The PDK used here is IHP SG13G2 with a modified .lib file: the timing, capacitance and power values were changed, while the .lef, .gds and wire RC files are unchanged. All results below are for the modified .lib, and differ from what the original PDK gives.

==> src/rtl/sha256_block_feeder.sv <==
// Producer side of the SHA-256 block interface: streams message bytes into
// 512-bit blocks, appends standard padding and hands each block to the core.
module sha256_block_feeder (
  input  logic         clk,
  input  logic         rst,
  input  logic         start,
  input  logic [31:0]  msg_len,
  input  logic [7:0]   in_data,
  input  logic         in_valid,
  output logic         in_ready,
  output logic [511:0] message,
  output logic [63:0]  block,
  output logic         blk_valid,
  input  logic         next_block_read_rdy,
  output logic         busy,
  output logic         done
);

  typedef enum logic [1:0] {IDLE, FILL, HOLD} state_t;

  state_t      state, state_next;
  logic [31:0] rem;
  logic [63:0] bitlen;
  logic [63:0] blk_cnt;
  logic [5:0]  idx;
  logic        pad_started;

  logic        byte_we;
  logic [7:0]  byte_val;
  logic        last_blk;
  logic [7:0]  len_byte;

  assign last_blk  = (blk_cnt == block - 64'd1);
  // Length bytes occupy idx 56..63, most significant byte first.
  assign len_byte  = 8'(bitlen >> {3'd7 - idx[2:0], 3'b000});
  assign in_ready  = (state == FILL) && (rem != 32'd0);
  assign blk_valid = (state == HOLD);
  assign busy      = (state != IDLE) || done;

  always_comb begin
    // NOTE: every output of this block gets a default first, so no path leaves a latch.
    state_next = state;
    byte_we    = 1'b0;
    byte_val   = 8'h00;
    case (state)
      IDLE: if (start) state_next = FILL;
      FILL: begin
        if (rem != 32'd0) begin
          byte_we  = in_valid;
          byte_val = in_data;
        end else if (!pad_started) begin
          byte_we  = 1'b1;
          byte_val = 8'h80;
        end else if (last_blk && idx >= 6'd56) begin
          byte_we  = 1'b1;
          byte_val = len_byte;
        end else begin
          byte_we  = 1'b1;
        end
        if (byte_we && idx == 6'd63) state_next = HOLD;
      end
      HOLD: begin
        if (next_block_read_rdy)
          state_next = (blk_cnt + 64'd1 == block) ? IDLE : FILL;
      end
      default: state_next = IDLE;
    endcase
  end

  always_ff @(posedge clk) begin
    // NOTE: the block register is cleared on reset too, since message=0 is a visible reset value.
    if (rst) begin
      state       <= IDLE;
      rem         <= '0;
      bitlen      <= '0;
      block       <= '0;
      blk_cnt     <= '0;
      idx         <= '0;
      pad_started <= 1'b0;
      message     <= '0;
      done        <= 1'b0;
    end else begin
      // NOTE: non-blocking assignments so every register samples pre-edge values.
      state <= state_next;
      done  <= 1'b0;
      case (state)
        IDLE: begin
          if (start) begin
            rem         <= msg_len;
            bitlen      <= {29'd0, msg_len, 3'd0};
            block       <= (({32'd0, msg_len} + 64'd8) >> 6) + 64'd1;
            blk_cnt     <= '0;
            idx         <= '0;
            pad_started <= 1'b0;
          end
        end
        FILL: begin
          if (byte_we) begin
            // Byte idx lands at bit 8*(63-idx); ~idx equals 63-idx for a 6-bit index.
            message[{~idx, 3'b000} +: 8] <= byte_val;
            idx <= idx + 6'd1;
            if (rem != 32'd0) rem <= rem - 32'd1;
            else              pad_started <= 1'b1;
          end
        end
        HOLD: begin
          if (next_block_read_rdy) begin
            blk_cnt <= blk_cnt + 64'd1;
            done    <= (blk_cnt + 64'd1 == block);
          end
        end
        default: ;
      endcase
    end
  end

endmodule

==> config.mk <==
export PLATFORM = ihp-sg13g2
export DESIGN_NAME = sha256_block_feeder
export DESIGN_NICKNAME = d
export VERILOG_FILES = /design/src/rtl/sha256_block_feeder.sv
export SDC_FILE = /design/constraint.sdc
export NUM_CORES = 1
export LEC_CHECK = 0
export BUFFER_PORTS_ARGS = -buffer_cell sg13g2_buf_4
export CAP_MARGIN = 0
export CORE_UTILIZATION = 35
export CTS_CLUSTER_SIZE = 8
export DETAILED_ROUTE_END_ITERATION = 12
export GPL_ROUTABILITY_DRIVEN = 0
export LIB_FILES = /design/modified/sg13g2_stdcell_typ_1p20V_25C.lib
export PLACE_DENSITY = 0.57
export SLEW_MARGIN = 20
export SYNTH_ARGS = -nofsm -noshare
export SYNTH_HDL_FRONTEND = slang
export SYNTH_SLANG_ARGS = --single-unit
==> constraint.sdc <==
create_clock -name clk -period 2.15 [get_ports clk]
set_input_delay 0.1075 -clock clk [delete_from_list [all_inputs] [get_ports clk]]
set_output_delay 0.1075 -clock clk [all_outputs]
set_load 0.01 [all_outputs]
==> ihp-sg13g2_excerpts/config.mk <==
# Some lines of ihp-sg13g2/config.mk
# A value set with ?= is a default, which the design's own settings replace.
export DONT_USE_CELLS += \
sg13g2_lgcp_1 \
sg13g2_sighold \
sg13g2_slgcp_1 \
sg13g2_dfrbp_2
export CORE_MARGIN ?= 17.5
export PLACE_DENSITY ?= 0.65
export MIN_ROUTING_LAYER    ?= Metal2
export MAX_ROUTING_LAYER    ?= Metal5
==> ihp-sg13g2_excerpts/tech.lef <==
# Some lines of ihp-sg13g2/lef/sg13g2_tech.lef
LAYER Metal1
  TYPE ROUTING ;
  DIRECTION HORIZONTAL ;
  PITCH 0.42 ;
  WIDTH 0.16 ;
END Metal1
LAYER Metal2
  TYPE ROUTING ;
  DIRECTION VERTICAL ;
  PITCH 0.48 ;
  WIDTH 0.20 ;
END Metal2
LAYER Metal3
  TYPE ROUTING ;
  DIRECTION HORIZONTAL ;
  PITCH 0.42 ;
  WIDTH 0.20 ;
END Metal3
LAYER Metal4
  TYPE ROUTING ;
  DIRECTION VERTICAL ;
  PITCH 0.48 ;
  WIDTH 0.20 ;
END Metal4
LAYER Metal5
  TYPE ROUTING ;
  DIRECTION HORIZONTAL ;
  PITCH 0.42 ;
  WIDTH 0.20 ;
END Metal5
# Some lines of ihp-sg13g2/lef/sg13g2_stdcell.lef
SITE CoreSite
  CLASS CORE ;
  SIZE 0.48 BY 3.78 ;
END CoreSite
==> ihp-sg13g2_excerpts/setRC.tcl <==
# Some lines of ihp-sg13g2/setRC.tcl
# Resistance in kohm and capacitance in pF, per um of wire. Final timing uses extracted values instead.
set_layer_rc -layer Metal2 -resistance 2.53519E-03 -capacitance 1.69121E-04
set_layer_rc -layer Metal3 -resistance 1.54329E-03 -capacitance 1.82832E-04
set_layer_rc -layer Metal4 -resistance 6.31424E-04 -capacitance 1.66454E-04
set_layer_rc -layer Metal5 -resistance 6.84051E-04 -capacitance 8.57431E-05
set_wire_rc -signal -resistance 2.07259E-03 -capacitance 1.73072E-04
set_wire_rc -clock -resistance 2.48603E-03 -capacitance 1.44812E-04
==> ihp-sg13g2_excerpts/modified/cells.lib <==
/* modified .lib: these are not the original PDK's values */
/* An excerpt, not the whole library; the values are the modified ones that the flow read. It holds,
   for a selection of cell families, the type with the most total area after synthesis of the first
   run. Some cells of the worst setup path after synthesis of the first run are included. Some of
   that path's arcs have their delay table, with only the index points near the path's slews and
   loads. Of an arc's conditions, only those that set its delay on the path are kept. The other
   tables are samples, cut to their first index points. Everything else is left out. */
/* /design/modified/sg13g2_stdcell_typ_1p20V_25C.lib (modified) */
library (sg13g2_stdcell_typ_1p20V_25C) {
  delay_model : table_lookup;
  capacitive_load_unit (1,pf);
  leakage_power_unit : "1pW";
  time_unit : "1ns";
  voltage_unit : "1V";
  input_threshold_pct_fall : 50;
  input_threshold_pct_rise : 50;
  nom_voltage : 1.2;
  output_threshold_pct_fall : 50;
  output_threshold_pct_rise : 50;
  slew_lower_threshold_pct_fall : 20;
  slew_lower_threshold_pct_rise : 20;
  slew_upper_threshold_pct_fall : 80;
  slew_upper_threshold_pct_rise : 80;
  power_lut_template (POWER_7x7ds1) {
    variable_1 : input_transition_time;
    variable_2 : total_output_net_capacitance;
  }
  lu_table_template (TIMING_DELAY_7x7ds1) {
    variable_1 : input_net_transition;
    variable_2 : total_output_net_capacitance;
  }
  power_lut_template (passive_POWER_7x1ds1) {
    variable_1 : input_transition_time;
  }
  cell (sg13g2_a21oi_1) {
    area : 9.072;
    cell_leakage_power : 76.6996;
    pin (Y) {
      direction : "output";
      function : "!((A1*A2)+B1)";
    }
    pin (A1) {
      direction : "input";
      capacitance : 0.00334545;
    }
    pin (A2) {
      direction : "input";
      capacitance : 0.00338493;
    }
    pin (B1) {
      direction : "input";
      capacitance : 0.0031949;
    }
  }
  cell (sg13g2_a221oi_1) {
    area : 14.5152;
    pin (Y) {
      direction : "output";
      function : "!((A1*A2)+(B1*B2)+C1)";
      timing () {
        related_pin : "B2";
        timing_sense : negative_unate;
        timing_type : combinational;
        when : "(A1 * !A2 * B1 * !C1)";
        cell_rise (TIMING_DELAY_7x7ds1) {
          index_1 ("0.0186, 0.0966");
          index_2 ("0.001, 0.0234");
          values ( \
            "0.108409, 0.309969", \
            "0.13763, 0.340966" \
          );
        }
      }
    }
    pin (A1) {
      direction : "input";
      capacitance : 0.00329287;
    }
    pin (A2) {
      direction : "input";
      capacitance : 0.00333274;
    }
    pin (B1) {
      direction : "input";
      capacitance : 0.00324623;
    }
    pin (B2) {
      direction : "input";
      capacitance : 0.00335285;
    }
    pin (C1) {
      direction : "input";
      capacitance : 0.00317005;
    }
  }
  cell (sg13g2_and2_1) {
    area : 9.072;
    cell_leakage_power : 177.517;
    pin (X) {
      direction : "output";
      function : "(A*B)";
      timing () {
        related_pin : "A";
        timing_sense : positive_unate;
        timing_type : combinational;
        cell_rise (TIMING_DELAY_7x7ds1) {
          index_1 ("0.0186, 0.0966");
          index_2 ("0.001, 0.0234");
          values ( \
            "0.0682864, 0.139134", \
            "0.101442, 0.173292" \
          );
        }
      }
    }
    pin (A) {
      direction : "input";
      capacitance : 0.00205947;
    }
    pin (B) {
      direction : "input";
      capacitance : 0.00205426;
    }
  }
  cell (sg13g2_buf_1) {
    area : 7.2576;
    cell_leakage_power : 91.5631;
    pin (X) {
      direction : "output";
      function : "A";
    }
    pin (A) {
      direction : "input";
      capacitance : 0.00248973;
    }
  }
  cell (sg13g2_buf_4) {
    area : 14.5152;
    pin (X) {
      direction : "output";
      function : "A";
      timing () {
        related_pin : "A";
        timing_sense : positive_unate;
        timing_type : combinational;
        cell_fall (TIMING_DELAY_7x7ds1) {
          index_1 ("0.0186, 0.0966");
          index_2 ("0.001, 0.0936");
          values ( \
            "0.0393401, 0.079787", \
            "0.0629024, 0.103985" \
          );
        }
      }
    }
    pin (A) {
      direction : "input";
      capacitance : 0.00407237;
    }
  }
  cell (sg13g2_dfrbpq_1) {
    area : 48.9888;
    cell_leakage_power : 439.044;
    pin (Q) {
      direction : "output";
      function : "IQ";
      timing () {
        related_pin : "CLK";
        timing_sense : non_unate;
        timing_type : rising_edge;
        cell_fall (TIMING_DELAY_7x7ds1) {
          index_1 ("0.0186, 0.0966");
          index_2 ("0.001, 0.0234");
          values ( \
            "0.168171, 0.227939", \
            "0.209164, 0.26907" \
          );
        }
      }
    }
    pin (CLK) {
      direction : "input";
      capacitance : 0.00282507;
      internal_power () {
        rise_power (passive_POWER_7x1ds1) {
          index_1 ("0.0186, 0.0966");
          values ( \
            "0.0055234, 0.00533025" \
          );
        }
      }
    }
    pin (D) {
      direction : "input";
      capacitance : 0.00144801;
    }
    pin (RESET_B) {
      direction : "input";
      capacitance : 0.00518839;
    }
    ff (IQ,IQN) {
      clear : "RESET_B'";
      clocked_on : "CLK";
      next_state : "D";
    }
  }
  cell (sg13g2_inv_1) {
    area : 5.4432;
    cell_leakage_power : 50.4026;
    pin (Y) {
      direction : "output";
      function : "!(A)";
      timing () {
        related_pin : "A";
        timing_sense : negative_unate;
        timing_type : combinational;
        cell_rise (TIMING_DELAY_7x7ds1) {
          index_1 ("0.0186, 0.0966");
          index_2 ("0.001, 0.0234, 0.039");
          values ( \
            "0.0220042, 0.0908397, 0.137107", \
            "0.0426217, 0.136296, 0.184406" \
          );
        }
      }
    }
    pin (A) {
      direction : "input";
      capacitance : 0.00275275;
    }
  }
  cell (sg13g2_mux2_1) {
    area : 18.144;
    cell_leakage_power : 315.314;
    pin (X) {
      direction : "output";
      function : "(!S*A0)+(S*A1)";
      timing () {
        related_pin : "S";
        timing_sense : negative_unate;
        timing_type : combinational;
        when : "(A0 * !A1)";
        cell_fall (TIMING_DELAY_7x7ds1) {
          index_1 ("0.0966, 0.174, 0.3294");
          index_2 ("0.001, 0.0234, 0.039");
          values ( \
            "0.103195, 0.142798, 0.164548", \
            "0.11596, 0.155492, 0.177331", \
            "0.134269, 0.173858, 0.195637" \
          );
        }
      }
    }
    pin (A0) {
      direction : "input";
      capacitance : 0.00319763;
    }
    pin (A1) {
      direction : "input";
      capacitance : 0.0033173;
    }
    pin (S) {
      direction : "input";
      capacitance : 0.00580786;
    }
  }
  cell (sg13g2_nand2_1) {
    area : 7.2576;
    cell_leakage_power : 99.1196;
    pin (Y) {
      direction : "output";
      function : "!(A*B)";
    }
    pin (A) {
      direction : "input";
      capacitance : 0.0032611;
    }
    pin (B) {
      direction : "input";
      capacitance : 0.00336528;
    }
  }
  cell (sg13g2_nand4_1) {
    area : 10.8864;
    pin (Y) {
      direction : "output";
      function : "!(A*B*C*D)";
      timing () {
        related_pin : "D";
        timing_sense : negative_unate;
        timing_type : combinational;
        cell_fall (TIMING_DELAY_7x7ds1) {
          index_1 ("0.0186, 0.0966, 0.174");
          index_2 ("0.001, 0.0234, 0.039");
          values ( \
            "0.0788085, 0.247845, 0.364267", \
            "0.103354, 0.275486, 0.39225", \
            "0.120175, 0.297764, 0.41504" \
          );
        }
      }
    }
    pin (A) {
      direction : "input";
      capacitance : 0.00324426;
    }
    pin (B) {
      direction : "input";
      capacitance : 0.00340168;
    }
    pin (C) {
      direction : "input";
      capacitance : 0.00342285;
    }
    pin (D) {
      direction : "input";
      capacitance : 0.00338925;
    }
  }
  cell (sg13g2_nor2_1) {
    area : 7.2576;
    cell_leakage_power : 95.362;
    pin (Y) {
      direction : "output";
      function : "!(A+B)";
      internal_power () {
        related_pin : "B";
        rise_power (POWER_7x7ds1) {
          index_1 ("0.0186, 0.0966, 0.174");
          index_2 ("0.001, 0.0234, 0.039");
          values ( \
            "0.00188939, 0.00224278, 0.0022449", \
            "0.00181883, 0.00202853, 0.00205858", \
            "0.00194916, 0.00200982, 0.00202593" \
          );
        }
      }
    }
    pin (A) {
      direction : "input";
      capacitance : 0.00264539;
    }
    pin (B) {
      direction : "input";
      capacitance : 0.00253958;
    }
  }
  cell (sg13g2_nor4_1) {
    area : 10.8864;
    pin (Y) {
      direction : "output";
      function : "!(A+B+C+D)";
      timing () {
        related_pin : "A";
        timing_sense : negative_unate;
        timing_type : combinational;
        cell_rise (TIMING_DELAY_7x7ds1) {
          index_1 ("0.0186, 0.0966");
          index_2 ("0.001, 0.0234");
          values ( \
            "0.0973308, 0.321386", \
            "0.118575, 0.343285" \
          );
        }
      }
    }
    pin (A) {
      direction : "input";
      capacitance : 0.00259847;
    }
    pin (B) {
      direction : "input";
      capacitance : 0.00261261;
    }
    pin (C) {
      direction : "input";
      capacitance : 0.00258593;
    }
    pin (D) {
      direction : "input";
      capacitance : 0.00246435;
    }
  }
  cell (sg13g2_o21ai_1) {
    area : 9.072;
    cell_leakage_power : 167.165;
    pin (Y) {
      direction : "output";
      function : "!((A1+A2)*B1)";
      timing () {
        related_pin : "A1";
        timing_sense : negative_unate;
        timing_type : combinational;
        cell_rise (TIMING_DELAY_7x7ds1) {
          index_1 ("0.0186, 0.0966");
          index_2 ("0.001, 0.0234");
          values ( \
            "0.0487943, 0.163248", \
            "0.0696043, 0.186903" \
          );
        }
      }
      internal_power () {
        related_pin : "B1";
        rise_power (POWER_7x7ds1) {
          index_1 ("0.0186, 0.0966");
          index_2 ("0.001, 0.0234");
          values ( \
            "0.000845809, 0.0011023", \
            "0.000769212, 0.00098442" \
          );
        }
      }
    }
    pin (A1) {
      direction : "input";
      capacitance : 0.00286582;
    }
    pin (A2) {
      direction : "input";
      capacitance : 0.00283951;
    }
    pin (B1) {
      direction : "input";
      capacitance : 0.00272819;
    }
  }
  cell (sg13g2_or4_1) {
    area : 14.5152;
    cell_leakage_power : 130.314;
    pin (X) {
      direction : "output";
      function : "(A+B+C+D)";
      timing () {
        related_pin : "A";
        timing_sense : positive_unate;
        timing_type : combinational;
        cell_rise (TIMING_DELAY_7x7ds1) {
          index_1 ("0.0186, 0.0966");
          index_2 ("0.001, 0.0234, 0.039");
          values ( \
            "0.0398545, 0.0809427, 0.107012", \
            "0.0652717, 0.10627, 0.132348" \
          );
        }
      }
    }
    pin (A) {
      direction : "input";
      capacitance : 0.002769;
    }
    pin (B) {
      direction : "input";
      capacitance : 0.00267195;
    }
    pin (C) {
      direction : "input";
      capacitance : 0.0026369;
    }
    pin (D) {
      direction : "input";
      capacitance : 0.00254905;
    }
  }
  cell (sg13g2_tiehi) {
    area : 7.2576;
    cell_leakage_power : 50.5175;
    pin (L_HI) {
      direction : "output";
      function : "1";
    }
  }
  cell (sg13g2_xnor2_1) {
    area : 14.5152;
    cell_leakage_power : 223.982;
    pin (Y) {
      direction : "output";
      function : "!(A^B)";
      timing () {
        related_pin : "A";
        timing_sense : non_unate;
        timing_type : combinational;
        cell_rise (TIMING_DELAY_7x7ds1) {
          index_1 ("0.0186, 0.0966, 0.174");
          index_2 ("0.001, 0.0234");
          values ( \
            "0.0598357, 0.205057", \
            "0.0901316, 0.240441", \
            "0.108952, 0.271004" \
          );
        }
      }
    }
    pin (A) {
      direction : "input";
      capacitance : 0.00624019;
    }
    pin (B) {
      direction : "input";
      capacitance : 0.00564802;
    }
  }
}
Results with the modified .lib:
* After elaboration in Yosys (flattened, before gate mapping) *
Index checks and enable logic that the tools add are counted.

word-level totals
  RAM bits = 0
  bits in latches = 0
  memories kept = 0
  input port bits = 45
  word-level logic and storage cells = 79
  register bits = 714
  ROM bits = 0

operators by class
  shift operators = 3
  multiplexer cells = 27
  div/mod/pow operators = 0
  bitwise gates (word level) = 3
  reduce and logical (&&, ||, !) cells = 17
  eq/ne operators = 11
  add/subtract/negate cells = 8
  magnitude comparators = 1
  multiply operators = 0

operators with widths
  operator                                                 count
  bitwise mux 512 bit                                      1
  variable shift 8 x 11 -> 512 bit (first input constant)  1
  variable part select 8 x 11 -> 512 bit                   1
  == test 64 bit                                           2
  two-way mux 64 bit                                       2
  one-hot mux 64 bit (2 select lines)                      1
  two-way mux 32 bit                                       3
  adder 64 x 1 -> 64 bit (second input constant)           1
  one-hot mux 32 bit (2 select lines)                      1
  subtractor 64 x 1 -> 64 bit (second input constant)      1
  >> shifter 35 x 6 -> 8 bit                               1
  adder 32 x 4 -> 33 bit (second input constant)           1
  two-way mux 8 bit                                        4
  nonzero test 32 bit                                      1
  subtractor 32 x 1 -> 32 bit (second input constant)      1
  adder 27 x 1 -> 28 bit (second input constant)           1
  two-way mux 6 bit                                        2
  one-hot mux 6 bit (2 select lines)                       1
  negator 9 -> 11 bit                                      1
  AND reduction 3 bit                                      3
  AND reduction 4 bit                                      2
  two-way mux 1 bit                                        7
  adder 6 x 1 -> 6 bit (second input constant)             1
  == test 6 bit (second input constant)                    1
  17 further kinds                                         29

* Depth between registers and ports, before layout *
Gate-level depths: netlist of the first run.

  word-level depth = 9
  depth in mapped cells = 15
  gate-level depth less buffers = 7

* Worst setup path before layout of the first run *
No wires, ideal clock.

  path kind = flip-flop to flip-flop
  from = reg block[0]
  to = reg message[11]
  library setup time = 0.151 ns
  setup slack = 0.597 ns
  required time = 1.999 ns
  arrival time = 1.403 ns
  stages on the path, launching flop included = 14
  cell sequence = dfrbpq_1 > buf_2 > nor4_1 > buf_2 > nand4_1 > buf_2 > buf_2 > nor4_1 > mux2_1 > nor4_1 > buf_2 > nand4_1 > buf_4 > a221oi_1

on the way
  cells in the longest elaborated chain, start to end = 9

ends and longest elaborated chain
  element                                 RTL line  RTL
  start: declaration                      12        output logic [63:0] block,
  start signal: assignment                91        block <= (({32'd0, msg_len} + 64'd8) >> 6) + 64'd1;
  subtractor 64 x 1 -> 64 bit             33        assign last_blk = (blk_cnt == block - 64'd1);
  == test 64 bit                          33
  logical AND 1 bit                       54        end else if (last_blk && idx >= 6'd56) begin
  two-way mux 8 bit                       54
  two-way mux 8 bit                       51        end else if (!pad_started) begin
  two-way mux 8 bit                       48        if (rem != 32'd0) begin
  two-way mux 8 bit                       45        case (state)
  variable part select 8 x 11 -> 512 bit  100       message[{~idx, 3'b000} +: 8] <= byte_val;
  bitwise mux 512 bit                     100
  end signal: indexed assignment          100
  end: declaration                        11        output logic [511:0] message,

No other way between the ends.
A chain may end at the register's enable or synchronous reset.

* Final worst setup path of the first run *
  from = reg rem[15]
  to = reg message[487]

on the way
  cells in the longest elaborated chain, start to end = 5
  elaborated cells between the ends (all ways) = 9
  classes of those cells = shift (1); mux (6); reduce/logical (2)

ends and longest elaborated chain
  element                                                                      RTL line  RTL
  start: declaration                                                           22        logic [31:0] rem;
  start signal: assignment                                                     89        rem <= msg_len;
  start signal: assignment                                                     102       if (rem != 32'd0) rem <= rem - 32'd1;
  nonzero test 32 bit *                                                        48
  two-way mux 8 bit or two-way mux 1 bit (tied branches)                       48
  two-way mux 8 bit or two-way mux 1 bit (tied branches)                       45
  variable part select 8 x 11 -> 512 bit or two-way mux 1 bit (tied branches)  100, 45
  bitwise mux 512 bit or AND reduction 2 bit (tied branches)                   -

Mark *: on every way between the ends. The rest lies on a longest branch, timed or not. The select of a mux whose other input is x is not followed.

* Use of the excerpt's cells after synthesis of the first run *
cells by type
  cell type                      count  total area (um^2)
  dfrbpq_1                       677    33165.4
  o21ai_1                        508    4608.6
  nor2_1                         618    4485.2
  buf_1                          369    2678.1
  a21oi_1                        283    2567.4
  nand2_1                        200    1451.5
  nand4_1                        67     729.4
  xnor2_1                        48     696.7
  a221oi_1                       40     580.6
  mux2_1                         32     580.6
  and2_1                         51     462.7
  nor4_1                         36     391.9
  inv_1                          60     326.6
  or4_1                          19     275.8
  buf_4                          15     217.7
  tiehi                          1      7.3
  types not in the excerpt (22)  618    6695.4
  all cells                      3642   59920.9

* Worst setup path after synthesis of the first run, arc by arc *
No wires, ideal clock.

launch
  path kind = flip-flop to flip-flop
  clock arrival at the launching flip-flop = 0.0000 ns

arc by arc
  cell type  pins      edge in and out  slew at the input (ns)  fanout  output load (pF)  arc delay (ns)  arrival at the output (ns)
  dfrbpq_1   CLK to Q  rise to fall     0.0000                  2       0.0128            0.1900          0.1900
  buf_2      A to X    fall to fall     0.0528                  6       0.0158            0.0612          0.2511
  nor4_1     A to Y    fall to rise     0.0240                  1       0.0029            0.1181          0.3692
  buf_2      A to X    rise to rise     0.0997                  6       0.0194            0.0776          0.4468
  nand4_1    D to Y    rise to fall     0.0336                  1       0.0028            0.0974          0.5442
  buf_2      A to X    fall to fall     0.0764                  4       0.0144            0.0670          0.6112
  buf_2      A to X    fall to fall     0.0232                  10      0.0271            0.0619          0.6731
  nor4_1     C to Y    fall to rise     0.0338                  1       0.0059            0.1346          0.8078
  mux2_1     S to X    rise to fall     0.1355                  2       0.0052            0.1171          0.9249
  nor4_1     C to Y    fall to rise     0.0254                  1       0.0029            0.1031          1.0279
  buf_2      A to X    rise to rise     0.0972                  9       0.0304            0.0878          1.1158
  nand4_1    C to Y    rise to fall     0.0465                  1       0.0039            0.1060          1.2218
  buf_4      A to X    fall to fall     0.0798                  7       0.0225            0.0674          1.2892
  a221oi_1   B2 to Y   fall to rise     0.0214                  1       0.0014            0.1134          1.4026

end of the path
  arrival time = 1.4026 ns
  required time = 1.9992 ns
  setup slack = 0.5966 ns

Results with the modified .lib:
==> qor.yml, run 1 <==
critical_path:
  setup.worst_path.class: "reg -> reg"
  regToRegSetupSlack_ns: 0.13
  rr_startpoint: "rem[15]"
  arrival_ns: 2.12
  startpoint: "rem[15]"
  crit_buf_inv: 3
  worstSetupStartpointType: "flip-flop"
  crit_required_ns: 2.25
  cp_top_family: "simple AND/OR/NAND/NOR gates"
  crit_path_end_kind: "flip-flop"
  r2r_end: "message[487]"
  slowest_delay_ns: 0.30
  cpMaxStageDelayCell: "a21oi_1"
  worstRegToRegCells: 10
  crit_cells: 10
  crit_fanout: 8
  crit_chain: "or4_1 -> nor4_2 -> nand4_1 -> buf_2 -> buf_1 -> a21oi_1 -> and2_1 -> buf_1 -> o21ai_1 -> a21oi_1"
yosys:
  yosysTopAreaCellShare_pct: 55.3
  synth.avg_cell_area_sq_um: 16.5
  ys_seq_elements: 677
  synth_area_leaders: "dfrbpq_1, o21ai_1, nor2_1, buf_1, a21oi_1"
  synthCells: 3642
  ys_seq_area_share_pct: 55.3
  ys_warn_count: 1
  yosysTopAreaCell: "dfrbpq_1"
  synth_area_sq_mm: 0.0599
  synthDistinctLibCells: 38
sta:
  final_hold_viol_count: 0
  fanout_violations: 1
  worst_slew_margin_rel_pct: 80.1
  setup_viol: 0
  fin_crit_sh_pct: 94.0
  skew_ns: 0.0406
  fin_setup_tns_ns: 0
  tightest_slew_ns: 0.498
  slew_viol_final: 0
  rsz0062_at_grt: "false"
  fmax_ghz: 0.495
  period_minus_slack_ns: 2.02
  layout_setup_ws_ns: 0.129
  whs_ns: 0.0723
min_path:
  hold-path-cell-count: 3
  min_to: "bitlen[6]"
  min_from: "msg_len[3]"
  hold_path_class: "in -> reg"
cts:
  numCtsBuffers: 102
  clockBufferDepth: 3
  cts_tree: "done"
  clock_latency_ns: 0.24
  cts_sinks: 677
  cts_max_level: 4
  path_clk_slew_ns: 0.02
  root_buffer: "buf_16"
placement:
  portBuffers: 587
  dp_slack_ns: 0.0458
  place_hpwl_um: 140000
die:
  io_pins: 625
  rows: 109
  die_x_um: 449
  core_sq_mm: 0.170
  die_area_sq_mm: 0.201
  die_h_um: 449
  initial_core_util_pct: 35.2
  num_tap_cells: 0
status:
  violations: "max-fanout violations"
  run_status: "complete, but fails checks"
final_layout:
  final_nets: 5031
  drive_gt1_share_pct: 15.4
  post-route-util_pct: 45.8
  mostFrequentLayoutCells: "dfrbpq_1, tiehi, nor2_1, buf_4, o21ai_1"
  n_antenna_cell: 0
  area_growth_pct: 30.2
global_routing:
  grt_pass1_vias: 29237
  antenna_found_initial: 0
  grt_max_degree: 17
  overflow: 0
  grt_pass1_wl_um: 243000
  grt_use_total_pct: 10.7
power:
  vdd_drop_max_mv: 9.25
  cellPowerDensity_mw_per_mm2: 256
  report.power.total_uw: 20000
  p_leak_uw: 5.46
routing:
  drt_iter0_drc: 1820
  ant_nets: 0
  routed_wl_um: 172000
  via_per_inst: 5.75
  dr.pass1.iters: 5
  wl_per_cell_um: 34.4
  vias: 28750
  remaining_drc_errors: 0
job:
  max_cap_violations: 0
## tightest hold or removal path: cells and delay by family
family	cells	cell delay, ns
AO/OA/AOI/OAI	1	0.05
buffers and inverters	1	0.04
AND/OR/NAND/NOR	1	0.03
## Yosys cell counts, drive strengths merged
master  number
nor3       124
buf        520
or3          5
a221oi      40
nor2       618
or2         14
a21o        10
inv         60
and4        25
or4         20
and3        19
nand4       67
nor2b       51
nand3       84
tiehi        1
and2        51
nand2b      31
nor4        45
tielo        1
nand3b       8
xnor2       48
dfrbpq     677
a21oi      289
xor2        48
o21ai      508
a22oi       40
nand2      201
mux2        32
mux4         5
## routing by layer
layer / vias to the layer above / global-route usage [%] / wire [um] / part of all wire, %
Metal1: 14751 / - / - / -
Metal2: 13421 / 25.9 / 89700 / 52
Metal3: 574 / 17.6 / 77500 / 45
Metal4: 4 / 0.198 / 4570 / 2.7
Metal5: - / 0 / 33 / 0.019
## worst max-delay path by stage
stage,endpoint,slack [ns]
floorplan,message[11],0.60
global placement,message[272],0.06
detailed placement,message[272],0.05
CTS,message[272],0.06
global route,message[9],0.02
finish,message[487],0.13
## repair_timing
action / CTS / global route
gates resized for setup: 0 / 3
endpoints found under the setup margin: 0 / 60
endpoints found under the hold margin: 3 / 0
hold buffers: 3 / 0
setup buffers: 0 / 4
## power breakdown
| part | internal, uW | switching (uW) | total (uW) |
|---|---|---|---|
| sequential | 8640 | 85.7 | 8730 |
| combinational | 333 | 1030 | 1360 |
| clock | 5690 | 4170 | 9860 |
| total | 14700 | 5280 | 20000 |
## area by class of cell
cell class / count / area (sq um)
Fill cell: 10185 / 92200
Multi-Input combinational cell: 2383 / 22200
Timing Repair Buffer: 1048 / 12000
Inverter: 60 / 327
Tie cell: 714 / 5180
Clock buffer: 114 / 5150
Sequential cell: 677 / 33200
## kinds of logic (layout without fill, tap and decap cells)
kind of cell | count (synthesis) | in the layout | synth area share, %
buffers and inverters | 580 | 1222 | 7.65
multiplexers | 37 | 37 | 1.29
XOR/XNOR | 96 | 96 | 2.33
AND/OR/NAND/NOR | 1363 | 1363 | 19.3
AO/OA/AOI/OAI | 887 | 887 | 14.0
flip-flops | 677 | 677 | 55.3
other | 2 | 714 | 0.0242
## through the flow
stage | std cells | cell area (sq um)
2_1_floorplan | 4354 | 65100
3_3_place_gp | 4875 | 72800
3_5_place_dp | 4875 | 72800
4_1_cts | 4992 | 78000
5_1_grt | 4996 | 78000
6_report | 4996 | 78000
## flip-flops by register name, summed over array words and instances (netlist names)
name         cells
block           27
pad_started      1
bitlen          32
idx              6
done             1
blk_cnt         64
state            2
message        512
rem             32
Power figures use the tool's default switching activity.
==> run 2: changes to the inputs <==
Settings changed: CORE_MARGIN set to 20, RECOVER_POWER set to 100.
Results with the modified .lib:
==> run 2 against run 1 <==
The flow still finishes with violations (max-fanout violations); sequential cell count is the same; global-route usage is essentially flat; combinational power about the same; largest cell class unchanged; highest routed layer unchanged; critical endpoint is now message[410]; worst hold slack got worse by 0.0044 ns; via count up 1.6%; die area up 2.2%; routed wire length grew 3.4%; clock power about the same; total power fell by 0.12%; sequential share of layout area rose by 1.2 points; final area is 2.7% lower.
==> qor.yml, run 2 (synthesis results as in run 1) <==
status:
  run_status: "complete, but fails checks"  # unchanged
  violations: "max-fanout violations"  # unchanged
die:
  rows: 108  # was 109
  die_h_um: 454  # was 449 um
  num_tap_cells: 0  # unchanged
  initial_core_util_pct: 35.5  # was 35.2%
  core_sq_mm: 0.169  # was 0.170 sq mm
  die_x_um: 454  # was 449 um
  io_pins: 625  # unchanged
  die_area_sq_mm: 0.206  # was 0.201 sq mm
routing:
  wl_metal4_um: 4640  # was 4570 um
  routed_wl_um: 178000  # was 172000 um
  vias: 29206  # was 28.8k
  drt_iter0_drc: 1589  # was 1820
  wl_metal2_um: 92800  # was 89700 um
  ant_nets: 0  # unchanged
  via_per_inst: 5.84  # was 5.75
  remaining_drc_errors: 0  # unchanged
  dr.pass1.iters: 5  # unchanged
  route.metal3.wl_um: 80300  # was 77500 um
  wl_per_cell_um: 35.5  # was 34.4 um
sta:
  rsz0062_at_grt: "false"  # unchanged
  fin_crit_sh_pct: 94.4  # was 94.0%
  skew_ns: 0.0155  # was 0.0406 ns
  worst_slew_margin_rel_pct: 78.1  # was 80.1%
  fmax_ghz: 0.493  # was 0.495 GHz
  setup_viol: 0  # unchanged
  fin_setup_tns_ns: 0  # unchanged
  slew_viol_final: 0  # unchanged
  period_minus_slack_ns: 2.03  # was 2.02 ns
  tightest_slew_ns: 0.549  # was 0.498 ns
  final_hold_viol_count: 0  # unchanged
  fanout_violations: 1  # unchanged
global_routing:
  grt_pass1_wl_um: 249000  # was 243000 um
  grt_max_degree: 17  # unchanged
  overflow: 0  # unchanged
  grt_pass1_vias: 29255  # was 29.2k
  grt_use_total_pct: 10.8  # was 10.7%
  antenna_found_initial: 0  # unchanged
power:
  vdd_drop_max_mv: 4.70  # was 9.25 mV
  comb_power_share_pct: 6.8  # about the same
  pwr-share-clk_pct: 49.4  # about the same
  p_sw_uw: 5270  # was 5280 uW
  cellPowerDensity_mw_per_mm2: 262  # was 256 mW/mm^2
  report.power.total_uw: 19900  # was 20000 uW
  power_frac_seq_pct: 43.8  # about the same
  p_leak_uw: 5.39  # was 5.46 uW
  p_int_uw: 14700  # about the same
  power.share.switching_pct: 26.4  # was 26.5%
placement:
  placed_cells: 4873  # was 4875
  portBuffers: 587  # unchanged
  place_area_sq_mm: 0.0727  # was 0.0728 sq mm
  place_hpwl_um: 144000  # was 140000 um
job:
  max_cap_violations: 0  # unchanged
cts:
  clockBufferDepth: 3  # unchanged
  cts_max_level: 4  # unchanged
  clock_latency_ns: 0.22  # was 0.24 ns
  path_clk_slew_ns: 0.02  # about the same
  numCtsBuffers: 102  # unchanged
  cts_sinks: 677  # unchanged
  cts_tree: "done"  # unchanged
  root_buffer: "buf_16"  # unchanged
final_layout:
  area_growth_pct: 26.7  # was 30.2%
  final_nets: 5039  # was 5031
  regMostFlops: "message"  # unchanged
  fin_cells: 5005  # was 4996
  drive_gt1_share_pct: 3.72  # was 15.4%
  ff_latch_area_sq_mm: 0.0332  # unchanged
  largest_reg_flops: 512  # unchanged
  final_common_cell: "buf_1"
  mostFrequentLayoutCells: "buf_1, dfrbpq_1, tiehi, nor2_1, o21ai_1"  # was dfrbpq_1, tiehi, nor2_1, buf_4, o21ai_1
  stdcell_area_sq_mm: 0.0759  # was 0.0780 sq mm
  fillers: 10197  # about the same
  largestRegisters: "message: 512 flops, blk_cnt: 64 flops"  # unchanged
  multiInputGateArea_sq_mm: 0.0221  # was 0.0222 sq mm
critical_path:
  worstSetupStartpointType: "flip-flop"  # unchanged
  setup.worst_path.class: "reg -> reg"  # unchanged
  crit_required_ns: 2.21  # was 2.25 ns
  crit_fanout: 8  # unchanged
  arrival_ns: 2.09  # was 2.12 ns
  crit_path_end_kind: "flip-flop"  # unchanged
min_path:
  hold_path_class: "in -> reg"  # unchanged
[run 2: cell types whose count changed in the layout (fill, tap and decap cells not counted), moves of 4 or more]
| cell | change |
|---|---|
| dlygate4sd3_1 | +6 |
| dlygate4sd2_1 | +261 |
| nor3_1 | +4 |
| buf_1 | +315 |
| buf_2 | -20 |
| buf_4 | -552 |
| nor3_2 | -4 |
[run 2: power by group through the flow]
stage / Clock (uW) / Combinational, uW / Sequential (uW)
floorplan: 0 / 873 / 8730
global placement: 0 / 1330 / 8780
detailed placement: 0 / 1340 / 8780
CTS: 9910 / 1350 / 8730
global route: 10400 / 1520 / 8740
finish: 9850 / 1350 / 8730
[run 2: cell type report]
type                    instances  share of cell area [%]
tie cells                     714                    6.83
flip-flops and latches        677                    43.7
multi-input cells            2383                    29.1
repair buffers               1056                    13.1
clock buffers                 114                    6.78
inverters                      60                   0.430
diodes                          1                 0.00717
[run 2: path summary, 6_finish.rpt]
path / cells after the start / start / end / slack [ns]
max: 8 / rem[15] / message[410] / 0.12
min: 2 / rst / message[14] / 0.07
max reg2reg: 8 / rem[15] / message[410] / 0.12
min reg2reg: 2 / message[157] / message[157] / 0.29
[run 2: timing repair]
item / 4_1_cts / 5_1_grt
resized for setup: 0 / 2
setup endpoints to repair: 0 / 71
setup buffers: 0 / 8
hold buffers: 9 / 0
endpoints found under the hold margin: 9 / 0
[run 2: critical path, cell delays in order (launching register included)]
cell and delay [ns]:
dfrbpq_1 0.21, or4_1 0.15, nor4_2 0.26, nand4_1 0.22, buf_1 0.16, buf_1 0.09, a21oi_1 0.30, nand2_1 0.36
o21ai_1 0.13
[run 2: metal layers]
| layer | vias to the layer above | share of wire (%) | GRT usage (%) |
|---|---|---|---|
| Metal5 | - | 0.011 | 0 |
| Metal4 | 4 | 2.6 | 0.198 |
| Metal3 | 535 | 45 | 17.6 |
| Metal2 | 13885 | 52 | 26.1 |
| Metal1 | 14782 | - | - |
[run 2: metrics by stage]
stage	hold slack [ns]	worst slack, ns	utilization [%]
6_report	0.0679	0.120	45.0
5_1_grt	0.00704	0.00759	45.0
4_1_cts	0.000723	0.0434	46.2
3_5_place_dp	0.269	0.0180	43.1
3_3_place_gp	0.271	0.0478	43.1
2_1_floorplan	0.216	0.597	-
==> run 3: changes to the inputs <==
Settings changed: SETUP_SLACK_MARGIN set to 0.15.
Results with the modified .lib:
==> run 3 against run 2 <==
The flow still finishes with violations (max-fanout violations); die area unchanged; sequential power barely moved; worst setup slack improved by 0.12 ns; fmax is 6.1% higher; clock power is essentially flat; utilization rose by 0.16 points; critical endpoint is now message[424]; critical path type unchanged.
==> qor.yml, run 3 (synthesis results as in run 1) <==
status:
  run_status: "complete, but fails checks"  # unchanged
  violations: "max-fanout violations"  # unchanged
critical_path:
  crit_cells: 11  # was 8
  crit_path_end_kind: "flip-flop"  # unchanged
  cpMostUsedCell: "buf_1"  # unchanged
  rr_startpoint: "state[0]"  # was rem[15]
  slowest_delay_ns: 0.31  # was 0.36 ns
  startpoint: "state[0]"  # was rem[15]
  setup.worst_path.class: "reg -> reg"  # unchanged
  crit_chain: "nand2b_1 -> buf_1 -> nor4_1 -> nand4_1 -> buf_1 -> a21oi_1 -> buf_1 -> and4_1 -> buf_1 -> o21ai_1 -> a21oi_1"  # was or4_1 -> nor4_2 -> nand4_1 -> buf_1 -> buf_1 -> a21oi_1 -> nand2_1 -> o21ai_1
  crit_buf_inv: 4  # was 2
  arrival_ns: 1.98  # was 2.09 ns
  cp_top_family: "simple AND/OR/NAND/NOR gates"  # unchanged
  worstSetupStartpointType: "flip-flop"  # unchanged
  regToRegSetupSlack_ns: 0.24  # was 0.12 ns
  crit_fanout: 8  # unchanged
  crit_end: "message[424]"  # was message[410]
  worstRegToRegCells: 11  # was 8
  r2r_end: "message[424]"  # was message[410]
  cpMaxStageDelayCell: "and4_1"  # was nand2_1
  crit_required_ns: 2.22  # was 2.21 ns
global_routing:
  grt_util_metal2_pct: 26.2  # was 26.1%
  antenna_found_initial: 0  # unchanged
  use_metal3_pct: 17.6  # about the same
  grt_pass1_vias: 29261  # about the same
  overflow: 0  # unchanged
  grt-busiest-layer: "Metal2"  # unchanged
  grt_use_total_pct: 10.8  # about the same
  grt_max_degree: 17  # unchanged
  grt.metal4_usage_pct: 0.198  # unchanged
  grt_pass1_wl_um: 249000  # about the same
cts:
  cts_sinks: 677  # unchanged
  root_buffer: "buf_16"  # unchanged
  cts_max_level: 4  # unchanged
  clockBufferDepth: 3  # unchanged
  cts_tree: "done"  # unchanged
  numCtsBuffers: 102  # unchanged
  path_clk_slew_ns: 0.02  # about the same
  clock_latency_ns: 0.22  # about the same
placement:
  placed_cells: 4873  # unchanged
  dp_slack_ns: 0.0180  # unchanged
  portBuffers: 587  # unchanged
  place_hpwl_um: 144000  # unchanged
sta:
  worst_slew_margin_rel_pct: 78.3  # was 78.1%
  rsz0062_at_grt: "false"  # unchanged
  slew_viol_final: 0  # unchanged
  final_hold_viol_count: 0  # unchanged
  period_minus_slack_ns: 1.91  # was 2.03 ns
  fin_crit_sh_pct: 89.0  # was 94.4%
  setup_viol: 0  # unchanged
  layout_setup_ws_ns: 0.237  # was 0.120 ns
  skew_ns: 0.0165  # was 0.0155 ns
  fmax_ghz: 0.523  # was 0.493 GHz
  fanout_violations: 1  # unchanged
  whs_ns: 0.0673  # was 0.0679 ns
  tightest_slew_ns: 0.543  # was 0.549 ns
  fin_setup_tns_ns: 0  # unchanged
routing:
  routed_wl_um: 178000  # about the same
  vias: 29341  # was 29.2k
  wl_metal4_um: 4680  # was 4640 um
  dr.pass1.iters: 5  # unchanged
  ant_nets: 0  # unchanged
  drt_iter0_drc: 1640  # was 1589
  wl_per_cell_um: 35.4  # was 35.5 um
  wl_metal2_um: 92900  # was 92800 um
  route.metal3.wl_um: 80300  # about the same
  remaining_drc_errors: 0  # unchanged
  via_per_inst: 5.84  # about the same
die:
  num_tap_cells: 0  # unchanged
  die_h_um: 454  # unchanged
  die_area_sq_mm: 0.206  # unchanged
  core_sq_mm: 0.169  # unchanged
  io_pins: 625  # unchanged
  die_x_um: 454  # unchanged
  initial_core_util_pct: 35.5  # unchanged
  rows: 108  # unchanged
power:
  vdd_drop_max_mv: 4.67  # was 4.70 mV
  report.power.total_uw: 19900  # about the same
  p_leak_uw: 5.38  # was 5.39 uW
  cellPowerDensity_mw_per_mm2: 262  # about the same
final_layout:
  area_growth_pct: 27.1  # was 26.7%
  mostFrequentLayoutCells: "buf_1, dfrbpq_1, tiehi, nor2_1, o21ai_1"  # unchanged
  drive_gt1_share_pct: 4.22  # was 3.72%
  final_common_cell: "buf_1"  # unchanged
  n_antenna_cell: 0  # was 1
  final_nets: 5057  # was 5039
  largestRegisters: "message: 512 flops, blk_cnt: 64 flops"  # unchanged
  regMostFlops: "message"  # unchanged
  fin_cells: 5022  # was 5005
  largest_reg_flops: 512  # unchanged
  fillers: 10182  # about the same
min_path:
  hold_path_class: "in -> reg"  # unchanged
job:
  max_cap_violations: 0  # unchanged
## run 3: cell types whose count changed in the layout (fill, tap and decap cells not counted), sizes merged
cell and delta:
buf +20, dlygate4sd2 -2, antennanp -1
## run 3: layout make-up
class	instances	area [sq um]	share of cell area, %
flip-flops and latches	677	33200	43.5
multi-input cells	2383	22200	29.1
repair buffers	1074	10200	13.4
tie cells	714	5180	6.80
clock buffers	114	5150	6.76
inverters	60	327	0.429
## run 3: power breakdown
part           internal [uW]  switching [uW]  total [uW]
Clock                   5690            4150        9850
Sequential              8640            90.4        8730
Combinational            327            1040        1360
Total                  14700            5280       19900
## run 3: metal layers
layer   vias up  part of all wire, %
Metal3      544                   45
Metal1    14817                    -
Metal2    13976                   52
Metal5        -                0.023
Metal4        4                  2.6
## run 3: worst min path at each step
stage / start / to / cells after the start / slack (ns)
2_1_floorplan: msg_len[1] / bitlen[4] / 2 / 0.22
3_3_place_gp: msg_len[2] / bitlen[5] / 3 / 0.27
3_5_place_dp: msg_len[2] / bitlen[5] / 3 / 0.27
4_1_cts: msg_len[14] / bitlen[17] / 3 / 0.0007
5_1_grt: msg_len[27] / bitlen[30] / 3 / 0.007
6_report: rst / message[14] / 2 / 0.07
## run 3: what timing repair did
item | CTS | global route
hold buffers | 9 | 0
hold endpoints to repair | 9 | 0
pin swaps | 3 | 13
gates cloned | 0 | 0
endpoints found under the setup margin | 66 | 283
setup buffers | 3 | 23
resized for setup | 1 | 21
## run 3: worst register-to-register path: stages (launching register included)
cell and delay (ns):
dfrbpq_1 0.26, nand2b_1 0.08, buf_1 0.10, nor4_1 0.18
nand4_1 0.19, buf_1 0.16, a21oi_1 0.10, buf_1 0.15
and4_1 0.31, buf_1 0.12, o21ai_1 0.05, a21oi_1 0.06
## run 3: per-stage QoR
step | utilization, % | area (sq um)
floorplan | - | 65100
global placement | 43.1 | 72700
detailed placement | 43.1 | 72700
CTS | 46.3 | 78100
global route | 45.2 | 76200
finish | 45.2 | 76200
